**config.mk**
```make
export PLATFORM = ihp-sg13g2
export DESIGN_NAME = la_wb_master
export DESIGN_NICKNAME = d
export VERILOG_FILES = /design/src/rtl/la_wb_master.sv
export SDC_FILE = /design/constraint.sdc
export NUM_CORES = 1
export LEC_CHECK = 0
export BUFFER_PORTS_ARGS = -buffer_cell sg13g2_buf_2
export CORE_MARGIN = 18
export CORE_UTILIZATION = 45
export DETAILED_ROUTE_END_ITERATION = 8
export PLACE_DENSITY = 0.77
export SKIP_CTS_REPAIR_TIMING = 1
export SLEW_MARGIN = 20
export SYNTH_ARGS = -nofsm -noshare
export SYNTH_HDL_FRONTEND = slang
export SYNTH_SLANG_ARGS = --single-unit
```
**constraint.sdc**
```tcl
create_clock -name wb_clk_i -period 1.19 [get_ports wb_clk_i]
set_input_delay 0.0595 -clock wb_clk_i [delete_from_list [all_inputs] [get_ports wb_clk_i]]
set_output_delay 0.0595 -clock wb_clk_i [all_outputs]
set_load 0.01 [all_outputs]
```
**src/rtl/la_wb_master.sv**
```systemverilog
// la_wb_master
// Wishbone classic (B4, non-pipelined) bus master. Each command accepted on
// the valid/ready command port becomes one Wishbone read or write cycle. The
// result (read data, or a timeout error) is returned on a valid/ready
// response port. Only one transaction is outstanding at a time.
//
// Ports
//   wb_clk_i, wb_rst_ni           clock, async-assert active-low reset
//   cmd_valid_i / cmd_ready_o     command handshake
//   cmd_we_i, cmd_adr_i,
//   cmd_dat_i, cmd_sel_i          command fields (latched on accept)
//   rsp_valid_o / rsp_ready_i     response handshake
//   rsp_dat_o, rsp_err_o          read data (0 for writes/errors), timeout flag
//   wbm_cyc_o, wbm_stb_o, wbm_we_o,
//   wbm_adr_o, wbm_dat_o, wbm_sel_o  Wishbone master outputs (all registered)
//   wbm_ack_i, wbm_dat_i          Wishbone slave acknowledge and read data
module la_wb_master #(
  parameter int TIMEOUT = 255,
  parameter int AW      = 32,
  parameter int DW      = 32
) (
  input  logic              wb_clk_i,
  input  logic              wb_rst_ni,
  input  logic              cmd_valid_i,
  output logic              cmd_ready_o,
  input  logic              cmd_we_i,
  input  logic [AW-1:0]     cmd_adr_i,
  input  logic [DW-1:0]     cmd_dat_i,
  input  logic [DW/8-1:0]   cmd_sel_i,
  output logic              rsp_valid_o,
  input  logic              rsp_ready_i,
  output logic [DW-1:0]     rsp_dat_o,
  output logic              rsp_err_o,
  output logic              wbm_cyc_o,
  output logic              wbm_stb_o,
  output logic              wbm_we_o,
  output logic [AW-1:0]     wbm_adr_o,
  output logic [DW-1:0]     wbm_dat_o,
  output logic [DW/8-1:0]   wbm_sel_o,
  input  logic              wbm_ack_i,
  input  logic [DW-1:0]     wbm_dat_i
);

  // Counter wide enough to hold TIMEOUT, never narrower than one bit.
  localparam int CW = ($clog2(TIMEOUT + 1) < 1) ? 1 : $clog2(TIMEOUT + 1);
  localparam logic [CW-1:0] CNT_LAST = CW'((TIMEOUT > 0) ? (TIMEOUT - 1) : 0);

  typedef enum logic [1:0] {
    S_IDLE = 2'd0,
    S_BUS  = 2'd1,
    S_RESP = 2'd2
  } state_t;

  state_t            r_state;
  state_t            w_state_next;
  logic              w_accept;
  logic              w_ack;
  logic              w_tout;

  logic [CW-1:0]     r_cnt;
  logic              r_cmd_ready;
  logic              r_cyc;
  logic              r_we;
  logic [AW-1:0]     r_adr;
  logic [DW-1:0]     r_dat;
  logic [DW/8-1:0]   r_sel;
  logic              r_rsp_valid;
  logic [DW-1:0]     r_rsp_dat;
  logic              r_rsp_err;

  // State register
  always_ff @(posedge wb_clk_i or negedge wb_rst_ni) begin
    if (!wb_rst_ni) begin
      r_state <= S_IDLE;
    end else begin
      r_state <= w_state_next;
    end
  end

  // Next-state logic
  always_comb begin
    w_state_next = r_state;
    w_accept     = 1'b0;
    w_ack        = 1'b0;
    w_tout       = 1'b0;
    case (r_state)
      S_IDLE: begin
        if (cmd_valid_i && r_cmd_ready) begin
          w_accept     = 1'b1;
          w_state_next = S_BUS;
        end
      end
      S_BUS: begin
        if (wbm_ack_i) begin
          w_ack        = 1'b1;
          w_state_next = S_RESP;
        end else if ((TIMEOUT != 0) && (r_cnt == CNT_LAST)) begin
          // Counter value k at a BUS edge means k+1 bus cycles have elapsed,
          // so aborting at TIMEOUT-1 keeps cyc/stb up for exactly TIMEOUT.
          w_tout       = 1'b1;
          w_state_next = S_RESP;
        end
      end
      S_RESP: begin
        if (rsp_ready_i) begin
          w_state_next = S_IDLE;
        end
      end
      default: w_state_next = S_IDLE;
    endcase
  end

  // Datapath and registered outputs. Handshake/strobe flags are computed
  // from the next state so each output is a flop, not a state decode.
  always_ff @(posedge wb_clk_i or negedge wb_rst_ni) begin
    if (!wb_rst_ni) begin
      r_cnt       <= '0;
      r_cmd_ready <= 1'b1;
      r_cyc       <= 1'b0;
      r_we        <= 1'b0;
      r_adr       <= '0;
      r_dat       <= '0;
      r_sel       <= '0;
      r_rsp_valid <= 1'b0;
      r_rsp_dat   <= '0;
      r_rsp_err   <= 1'b0;
    end else begin
      r_cmd_ready <= (w_state_next == S_IDLE);
      r_cyc       <= (w_state_next == S_BUS);
      r_rsp_valid <= (w_state_next == S_RESP);

      if (w_accept) begin
        r_we  <= cmd_we_i;
        r_adr <= cmd_adr_i;
        r_dat <= cmd_dat_i;
        r_sel <= cmd_sel_i;
        r_cnt <= '0;
      end else if (r_state == S_BUS && !w_ack && !w_tout) begin
        // Saturate rather than wrap; only matters when TIMEOUT is 0.
        if (r_cnt != {CW{1'b1}}) begin
          r_cnt <= r_cnt + 1'b1;
        end
      end

      if (w_ack) begin
        r_rsp_dat <= r_we ? '0 : wbm_dat_i;
        r_rsp_err <= 1'b0;
      end else if (w_tout) begin
        r_rsp_dat <= '0;
        r_rsp_err <= 1'b1;
      end
    end
  end

  assign cmd_ready_o = r_cmd_ready;
  assign rsp_valid_o = r_rsp_valid;
  assign rsp_dat_o   = r_rsp_dat;
  assign rsp_err_o   = r_rsp_err;
  assign wbm_cyc_o   = r_cyc;
  assign wbm_stb_o   = r_cyc;
  assign wbm_we_o    = r_we;
  assign wbm_adr_o   = r_adr;
  assign wbm_dat_o   = r_dat;
  assign wbm_sel_o   = r_sel;

endmodule
```
Yosys cells after proc, flatten, opt, wreduce, memory -nomap -nowiden
Index checks and enable logic that the tools add are counted.
{"block": "totals", "input_bits": 106, "reg_bits": 115, "output_inout_bits": 106}
{"block": "classes", "n_reduce_logical": 11, "n_addsub": 1, "n_eq_ne": 6, "muxes": 20}
{"cell": "$mux W32", "n": 3}
{"cell": "$mux W8", "n": 3}
{"cell": "$mux W1", "n": 9}
{"cell": "$add A8 B1 Y8 const B", "n": 1}
{"cell": "$eq A8 B8 Y1 const B", "n": 1}
{"cell": "$mux W2", "n": 4}
{"cell": "$ne A8 B8 Y1 const B", "n": 1}
{"cell": "$pmux W2 S3", "n": 1}
{"cell": "$reduce_bool A2 Y1", "n": 3}
{"cell": "$eq A2 B1 Y1 const B", "n": 2}
{"cell": "$eq A2 B2 Y1 const B", "n": 2}
{"cell": "$logic_not A2 Y1", "n": 2}
{"cell": "$logic_and A1 B1 Y1", "n": 3}
{"cell": "$logic_not A1 Y1", "n": 2}
{"cell": "$reduce_and A2 Y1", "n": 1}

Depth between registers and ports, before layout
Gate-level depths: netlist of run 1.
{"block": "depth", "word_depth": 8, "mapped_depth": 6}

Worst setup path after synthesis of run 1
OpenSTA, ideal clock, no wires.
{"block": "synth_path", "kind": "reg2reg", "startpoint": "register r_cnt[3]", "endpoint": "register r_rsp_dat[22] (netlist: rsp_dat_o[22])", "required_ns": 1.071, "setup_slack_ns": 0.161, "path_stages_with_launch": 7, "setup_time_ns": 0.119, "arrival_ns": 0.910, "cell_sequence": "dfrbpq_1 -> and4_1 -> and4_1 -> o21ai_1 -> buf_4 -> buf_8 -> a21o_1"}
{"block": "synth_via", "elab_chain_cells": 5}
{"element": "start: declaration", "line": "60", "rtl": "logic [CW-1:0] r_cnt;"}
{"element": "start signal: assignment", "line": "141", "rtl": "r_cnt <= r_cnt + 1'b1;"}
{"element": "$eq A8 B8 Y1", "line": "97", "rtl": "end else if ((TIMEOUT != 0) && (r_cnt == CNT_LAST)) begin"}
{"element": "$mux W1", "line": "97"}
{"element": "$mux W1", "line": "94", "rtl": "if (wbm_ack_i) begin"}
{"element": "$mux W1", "line": "86", "rtl": "case (r_state)"}
{"element": "$reduce_bool A2 Y1 (no source line)"}
{"element": "end signal: assignment", "line": "146", "rtl": "r_rsp_dat <= r_we ? '0 : wbm_dat_i;"}
{"element": "end: declaration", "line": "68", "rtl": "logic [DW-1:0] r_rsp_dat;"}
No other way between the ends.
A chain may end at the register's enable or synchronous reset.

Worst setup path in the final report of run 1
{"block": "layout_path", "startpoint": "register r_cnt[3]", "endpoint": "register r_rsp_dat[19] (netlist: rsp_dat_o[19])"}
Same word-level chain as after synthesis.

==> run summary, run 1 <==
The run finished, with violations left. The final reports fail on fanout limit. The post-placement setup slack is 0.0386 ns. VDD sags by at most ~0.014 V.

The residual overflow from global routing is 0. The count of pins on the block boundary is around 210. The most common cell after layout, fill and taps aside is sg13g2_buf_2. The net switching power figure is roughly 3800 uW. The floorplan step set the die height to roughly 170 um. The initial cell density of the core came out at 46.2%.

The global-route usage over all layers came out at between 8 and 9%. After layout, the worst setup slack is 0.0496 ns. The clock root buffer is sg13g2_buf_4. The path class of the tightest hold or removal check is in -> reg.

The iteration-0 DRC count of the detailed router is 170. The filler cells instantiated in the layout total 658. The die area is a little under 30000 um2. The critical path arrival came out at about 1.4 ns.

TritonCTS built the clock tree. At the pin with the least slew margin, the transition time is ~0.28 ns. Of the synthesized area, sequential elements account for between 60% and 70%. The required time at the endpoint of the critical path is 1.49 ns. The share of the clock period used by the worst path after layout came out at between 90% and 100%.

The cell internal power dissipation came out at around 12000 uW. The count of max-cap constraint violations is 0. The clock network burns between 20 and 25% of the power. The tapcell count is 0.

Detailed routing placed a total of 10900 um of wire on Metal3. The number of nets in the synthesized netlist is 426. The routed design could run at a clock period as short as ~1.1 ns. In this run the core area contains 35 standard-cell rows. The maximum number of pins on one net before global-route repair came out at 17. Detailed placement ended at an HPWL of about 15000 um. The initial antenna violation count is 0. The final layout contains routed wiring with a total length of between 20000 and 25000 um. The max-fanout violation count is 1. The clock input transition at the sequential cells of the worst setup and hold paths is 0.04 ns. The number of warnings printed during yosys synthesis came out at 1. The wire length the detailed router placed on Metal2 is 12100 um. The number of endpoints with negative hold slack in the final report is 0. The clock latency on the worst-skew pair is ~0.42 ns. The number of global-route vias before repair is ~4000. The utilization after layout came out at between 70% and 80%.

0 antenna diodes ended up in the layout. The via count is 4078. The max-slew violation count is 0. The worst setup path is of the reg -> reg kind. The upper clock frequency limit came out at ~880 MHz. The count of clock tree sinks came out at 113. Leaving out fill and tap cells, the most frequent cells in the layout are sg13g2_buf_2 (224), sg13g2_dfrbpq_1 (112), sg13g2_dlygate4sd3_1 (105). In the detailed route, the total length drawn on Metal4 is approximately 740 um. The total negative slack for setup checks came out at 0 ns. The worst setup path is captured at a flop. The portion of total power attributed to sequential cells came out at 52.2%.

Routability-driven placement finished with a final weighted congestion of between 0.5 and 0.6. The largest driver fanout on the critical path came out at 8. The number of buffers inserted by port buffering is approximately 210. The share of total power dissipated in combinational logic is 27.3%.

STA classifies the critical path startpoint as a flop. Dividing the detail-routed wire length by the instance count gives 32.0 um. The post-synthesis cell count came out at 320. The setup skew after layout is 0.0160 ns.

After detailed routing, the number of vias per cell comes to approximately 5.5. The core region is 17800 um2. The post-synthesis average cell area is 25.7 um2. The areal power density over the cells is approximately 1200 nW/um2. The area added between synthesis and finish is 59.4%. The proportion of layout cells with a drive suffix above 1 came out at 38.1%.

The switching power share of the total is approximately a quarter. The number of failing setup endpoints in the final timing report came out at 0. The final antenna-violating net count is 0. The number of synthesized register bits is 113. The number of detailed-routing iterations run before antenna repair is 4.

The first global-routing pass estimated around 28000 um of wire. The distinct cell type count after synthesis is 23. The die extent in x came out at 171 um. Hold timing on the final database bottoms out at a slack of between 0.15 and 0.2 ns. The number of H-tree levels is 5. The relative slew slack is between 80% and 90%. The DRC violation count after routing is 0.

Counting the buffers created by CTS gives 49. The leakage dissipation came out at 0.437 uW. The post-synthesis instance area is 8210 um2. The number of buffers on the longest clock path came out at 3. At the end of the flow, the number of nets in the layout was 834.
[metal layers]
layer   global-route usage, %  part of all wire, %
Metal5                      0                    0
Metal4                      0                  3.1
Metal3                   15.5                   46
Metal2                   19.3                   51
[sequential cells by signal, summed over array words and instances, names as in the netlist]
name,cells
r_cnt,8
cmd_ready_o,1
wbm_dat_o,32
wbm_adr_o,32
wbm_sel_o,4
r_state,1
wbm_we_o,1
rsp_dat_o,32
rsp_err_o,1
rsp_valid_o,1
[cell families after synthesis]
kind of cell           synth area share, %
and+or+nand+nor                       8.06
muxes                                 15.7
DFF                                   67.4
AOI/OAI and AO/OA                     6.23
buffers and inverters                 2.63
[worst paths after layout]
kind                          startpoint            end  slack (ns)  cells past startpoint
max                             r_cnt[3]  rsp_dat_o[19]        0.05                      6
min                        cmd_dat_i[11]  wbm_dat_o[11]        0.19                      3
max reg2reg                     r_cnt[3]  rsp_dat_o[19]        0.05                      6
min reg2reg                 rsp_dat_o[5]   rsp_dat_o[5]        0.31                      1
max in group asynchronous      wb_rst_ni   wbm_dat_o[3]        0.45                      5
min in group asynchronous      wb_rst_ni  rsp_dat_o[29]        0.29                      2
[synth_stat cells (all sizes together)]
cell type	n	area, um2
and2	35	318
nand2b	1	9.07
dfrbpq	113	5540
nor4	1	21.8
buf	17	183
and3	1	12.7
nor2	5	36.3
a21oi	7	63.5
a21o	32	406
mux2	71	1290
nor3	6	61.7
nand3	3	27.2
inv	6	32.7
and4	5	72.6
nand3b	1	12.7
nand2	10	72.6
a221oi	1	14.5
nor2b	2	18.1
o21ai	3	27.2
[power groups by stage]
stage | combinational [uW] | sequential [uW] | clock [uW]
2_1_floorplan | 1710 | 8500 | 0
3_3_place_gp | 3910 | 8270 | 0
3_5_place_dp | 4020 | 8290 | 0
4_1_cts | 4050 | 8260 | 3230
5_1_grt | 4620 | 8430 | 3490
6_report | 4350 | 8300 | 3260
[critical path, cell delays in order, from the launching register on]
cell	delay, ns
sg13g2_dfrbpq_1	0.18
sg13g2_and4_1	0.19
sg13g2_and4_1	0.20
sg13g2_o21ai_1	0.11
sg13g2_buf_4	0.11
sg13g2_buf_2	0.11
sg13g2_a21o_1	0.13
[area by class of cell]
type / instances / area, um2 / share of cell area (%)
multi-input combinational: 184 / 2470 / 18.8
inverter: 6 / 32.7 / 0.249
clock inverter: 15 / 81.6 / 0.624
sequential: 113 / 5540 / 42.3
clock buffer: 49 / 856 / 6.54
timing repair buffer: 374 / 4120 / 31.5
[per-stage QoR]
| stage | cell area (um2) | total power [uW] | cells |
|---|---|---|---|
| floorplan | 8210 | 10200 | 320 |
| finish | 13100 | 15900 | 741 |
| global placement | 10400 | 12200 | 569 |
| detailed placement | 10400 | 12300 | 569 |
| CTS | 11300 | 15500 | 633 |
| global route | 13100 | 16500 | 741 |
No activity file was read; power rests on OpenSTA's default activity.
==> inputs of run 2 (changes only) <==
- CORE_UTILIZATION: 45 -> 44
- PLACE_DENSITY: 0.77 -> 0.78
- clock period: 1.19 -> 0.9 ns (I/O delays scaled with it)
==> run 2 against run 1 <==
Compared with the run above:
- the flow finishes with violations (fanout limit, setup timing)
- non-clock buffer count grew 15
- worst hold slack lost 0.18 ns
- routed wire length grew 2.0%
- combinational power grew 60%
- global-route usage shrank 0.057 points
- cell count grew 2.2%
- die area grew 1.8%
- fmax grew 7.9%
- worst setup slack lost 0.21 ns
- via count grew 0.39%
- register-to-register slack lost 0.21 ns
- sequential power grew 33%
- critical endpoint is now rsp_dat_o[1]
- largest power group unchanged
==> run summary, run 2 (synthesis results as in run 1) <==
The run finished, with violations left. The final reports fail on fanout limit, setup timing. The area inside the core boundary came out at 18000 um2 (+1.4%).

The DRC violation count after routing is 0 (unchanged). On the critical path, the stage with the largest delay is an instance of sg13g2_dfrbpq_2. The first-pass GRT wire length came out at 28200 um (+0.44%).

The initial antenna violation count came out at 0 (unchanged). The number of detailed-routing iterations run before antenna repair is 5 (+1). In the layout the commonest cells are sg13g2_buf_2 (224), sg13g2_dfrbpq_1 (108), sg13g2_dlygate4sd3_1 (105). The number of buffers on the longest clock path came to 3 (unchanged). The highest ir drop seen on vdd came out at 0.0181 V (+25%). The number of global-route vias before repair is 3950 (+0.30%). The number of H-tree levels is 5 (unchanged).

The clock input transition at the sequential cells of the worst setup and hold paths came out at 0.03 ns (about the same). Setup repair after global routing could not meet its margin everywhere. The via count is 4094 (+0.39%).

The number of endpoints with negative hold slack in the final report came out at 0 (unchanged). The worst setup path is of the reg -> reg kind. The maximum number of pins on one net before global-route repair came out at 17 (unchanged). Traced cell by cell, the critical path runs through and4_1, and4_1, o21ai_1, buf_4, buf_2, a21o_1.

The die area is 29800 um2 (+1.8%). The final weighted congestion of routability-driven global placement was 0.599 (+0.59%). The relative slew slack is 90.7% (+1.8 points).

The global-route usage over all layers came out at 8.56% (-0.057 points). The setup skew after layout came out at 0.00752 ns (-0.00846 ns). The number of cells traversed by the worst register-to-register path came out at 6 (unchanged). The number of rows created at floorplan came out at 35 (unchanged). The number of buffers inserted by port buffering is 211 (unchanged). The instance count after placement with tap cells included came to 585 (+2.8%). The origin of the worst min-delay path is wbm_ack_i. The total clock buffers created by CTS came out at 49 (unchanged). The startpoint identified for the worst register-to-register timing path is r_cnt[6]. The overall power after layout is 22200 uW (+40%). The launching element of the worst setup path is r_cnt[6]. The most used cell along the critical path is sg13g2_and4_1. The number of non-filler instances in the completed layout is 757 (+2.2%). The smallest setup slack after layout is -0.157 ns (-0.207 ns). The die extent in x is 173 um (+0.89%).

The height of the chip is 173 um (+0.89%). The stage delay of the slowest cell on the critical path is 0.19 ns (about the same). The max-fanout violation count came out at 1 (unchanged).

The most common cell after layout, fill and taps aside is sg13g2_buf_2. The worst min-delay path category is in -> reg. The logic depth of the worst setup path including buffers came to 6 (unchanged). The slew of the pin with the lowest slew margin came out at 0.234 ns (-0.0446 ns).

The kind of cell adding the most delay to the critical path is simple AND/OR/NAND/NOR gates. The clock latency on the worst-skew pair came to 0.41 ns (about the same). The largest driver fanout on the critical path is 7 (-1). TritonCTS built the clock tree.

The final antenna-violating net count was 0 (unchanged). The end point of the critical path is rsp_dat_o[1]. The post-placement setup slack came out at -0.170 ns (-0.208 ns). The minimum setup slack among reg-to-reg paths is -0.16 ns (-0.21 ns). The initial cell density of the core is 45.5% (-0.65 points).

The critical path arrival came to 1.35 ns (-0.09 ns). The proportion of layout cells with a drive suffix above 1 came out at 42.0% (+4.0 points). The routed via count divided by cell count came out at 5.41 (-1.7%).

The count of pins on the block boundary was 212 (unchanged). The upper clock frequency limit is 946 MHz (+7.9%). The final critical-path required period came out at 1.06 ns (-0.0834 ns). The estimated wirelength of the detail-placed design is 15100 um (-1.8%). The critical path startpoint category is a flop. The residual overflow from global routing came out at 0 (unchanged). The worst setup path is captured at a flop. The final-stage net count came out at 849 (+1.8%).

The count of clock tree sinks was 113 (unchanged). The max-slew violation count came out at 0 (unchanged). The worst register-to-register path ends at rsp_dat_o[1]. The required time at the endpoint of the critical path came out at 1.19 ns (-0.30 ns). The areal power density over the cells is 1600 nW/um2 (+32%).

The worst hold slack is 0.0163 ns (-0.176 ns). The leakage dissipation came out at 0.422 uW (-3.5%). The count of buffer and inverter cells on the critical path is 2 (unchanged). The iteration-0 DRC count of the detailed router is 199 (+17%).

The count of max-cap constraint violations came out at 0 (unchanged). The number of failing setup endpoints in the final timing report is 108 (+108). The antenna cell count is 0 (unchanged). The detail-routed net length per standard cell came out at 32.0 um (-0.14%).

The share of the clock period used by the worst path after layout came out at 117% (+22 points). The tree is rooted in a sg13g2_buf_4. The area growth from synthesis to layout is 68.8%. The number of inserted filler cells in the final layout was 643 (-2.3%). The final routed wirelength across all metal layers came out at 24200 um (+2.0%). The tapcell count is 0 (unchanged).
-- run 2: changes by cell type in the layout (fill, tap and decap cells not counted), moves of 4 or more --
cell,change
sg13g2_buf_1,-7
sg13g2_dfrbpq_1,-4
sg13g2_dfrbpq_2,+4
sg13g2_buf_16,+11
sg13g2_buf_8,+11
-- run 2: area by class of cell --
type | count | area, um2 | area share [%]
clock buffers | 50 | 864 | 6.23
clock inverters | 15 | 81.6 | 0.589
inverters | 6 | 32.7 | 0.236
multi-input cells | 184 | 2510 | 18.1
flip-flops and latches | 113 | 5540 | 40.0
repair buffers | 389 | 4830 | 34.9
-- run 2: through the flow --
stage | setup TNS, ns | instance area [um2] | utilization (%)
3_3_place_gp | -8.68 | 10600 | 58.9
3_5_place_dp | -11.16 | 10600 | 59.0
2_1_floorplan | -2.75 | 8230 | -
6_report | -7.65 | 13900 | 76.9
5_1_grt | -14.28 | 13900 | 76.9
4_1_cts | -11.99 | 11600 | 64.2
-- run 2: layer usage --
layer	wire length (um)	global-route usage [%]
Metal2	13700	20.0
Metal3	9920	14.8
Metal4	626	0
Metal5	0	0
-- run 2: how the worst min path moves through the flow --
stage | cells after the start | slack [ns] | endpoint
global placement | 2 | 0.21 | rsp_err_o
floorplan | 1 | 0.12 | rsp_err_o
finish | 5 | 0.02 | r_cnt[4]
global route | 5 | 0.009 | r_cnt[4]
CTS | 2 | -0.20 | rsp_err_o
detailed placement | 2 | 0.23 | rsp_err_o
-- run 2: report_power, final --
part	switching, uW	internal, uW	total [uW]
logic	2720	4230	6950
clock network	1610	2690	4310
registers	882	10100	11000
-- run 2: worst reg2reg max path, delay by kind of cell, from the launching register on --
| family | cells | stage delay [ns] |
|---|---|---|
| buf+inv | 2 | 0.22 |
| flops | 1 | 0.19 |
| simple gates | 2 | 0.34 |
| compound gates | 2 | 0.19 |
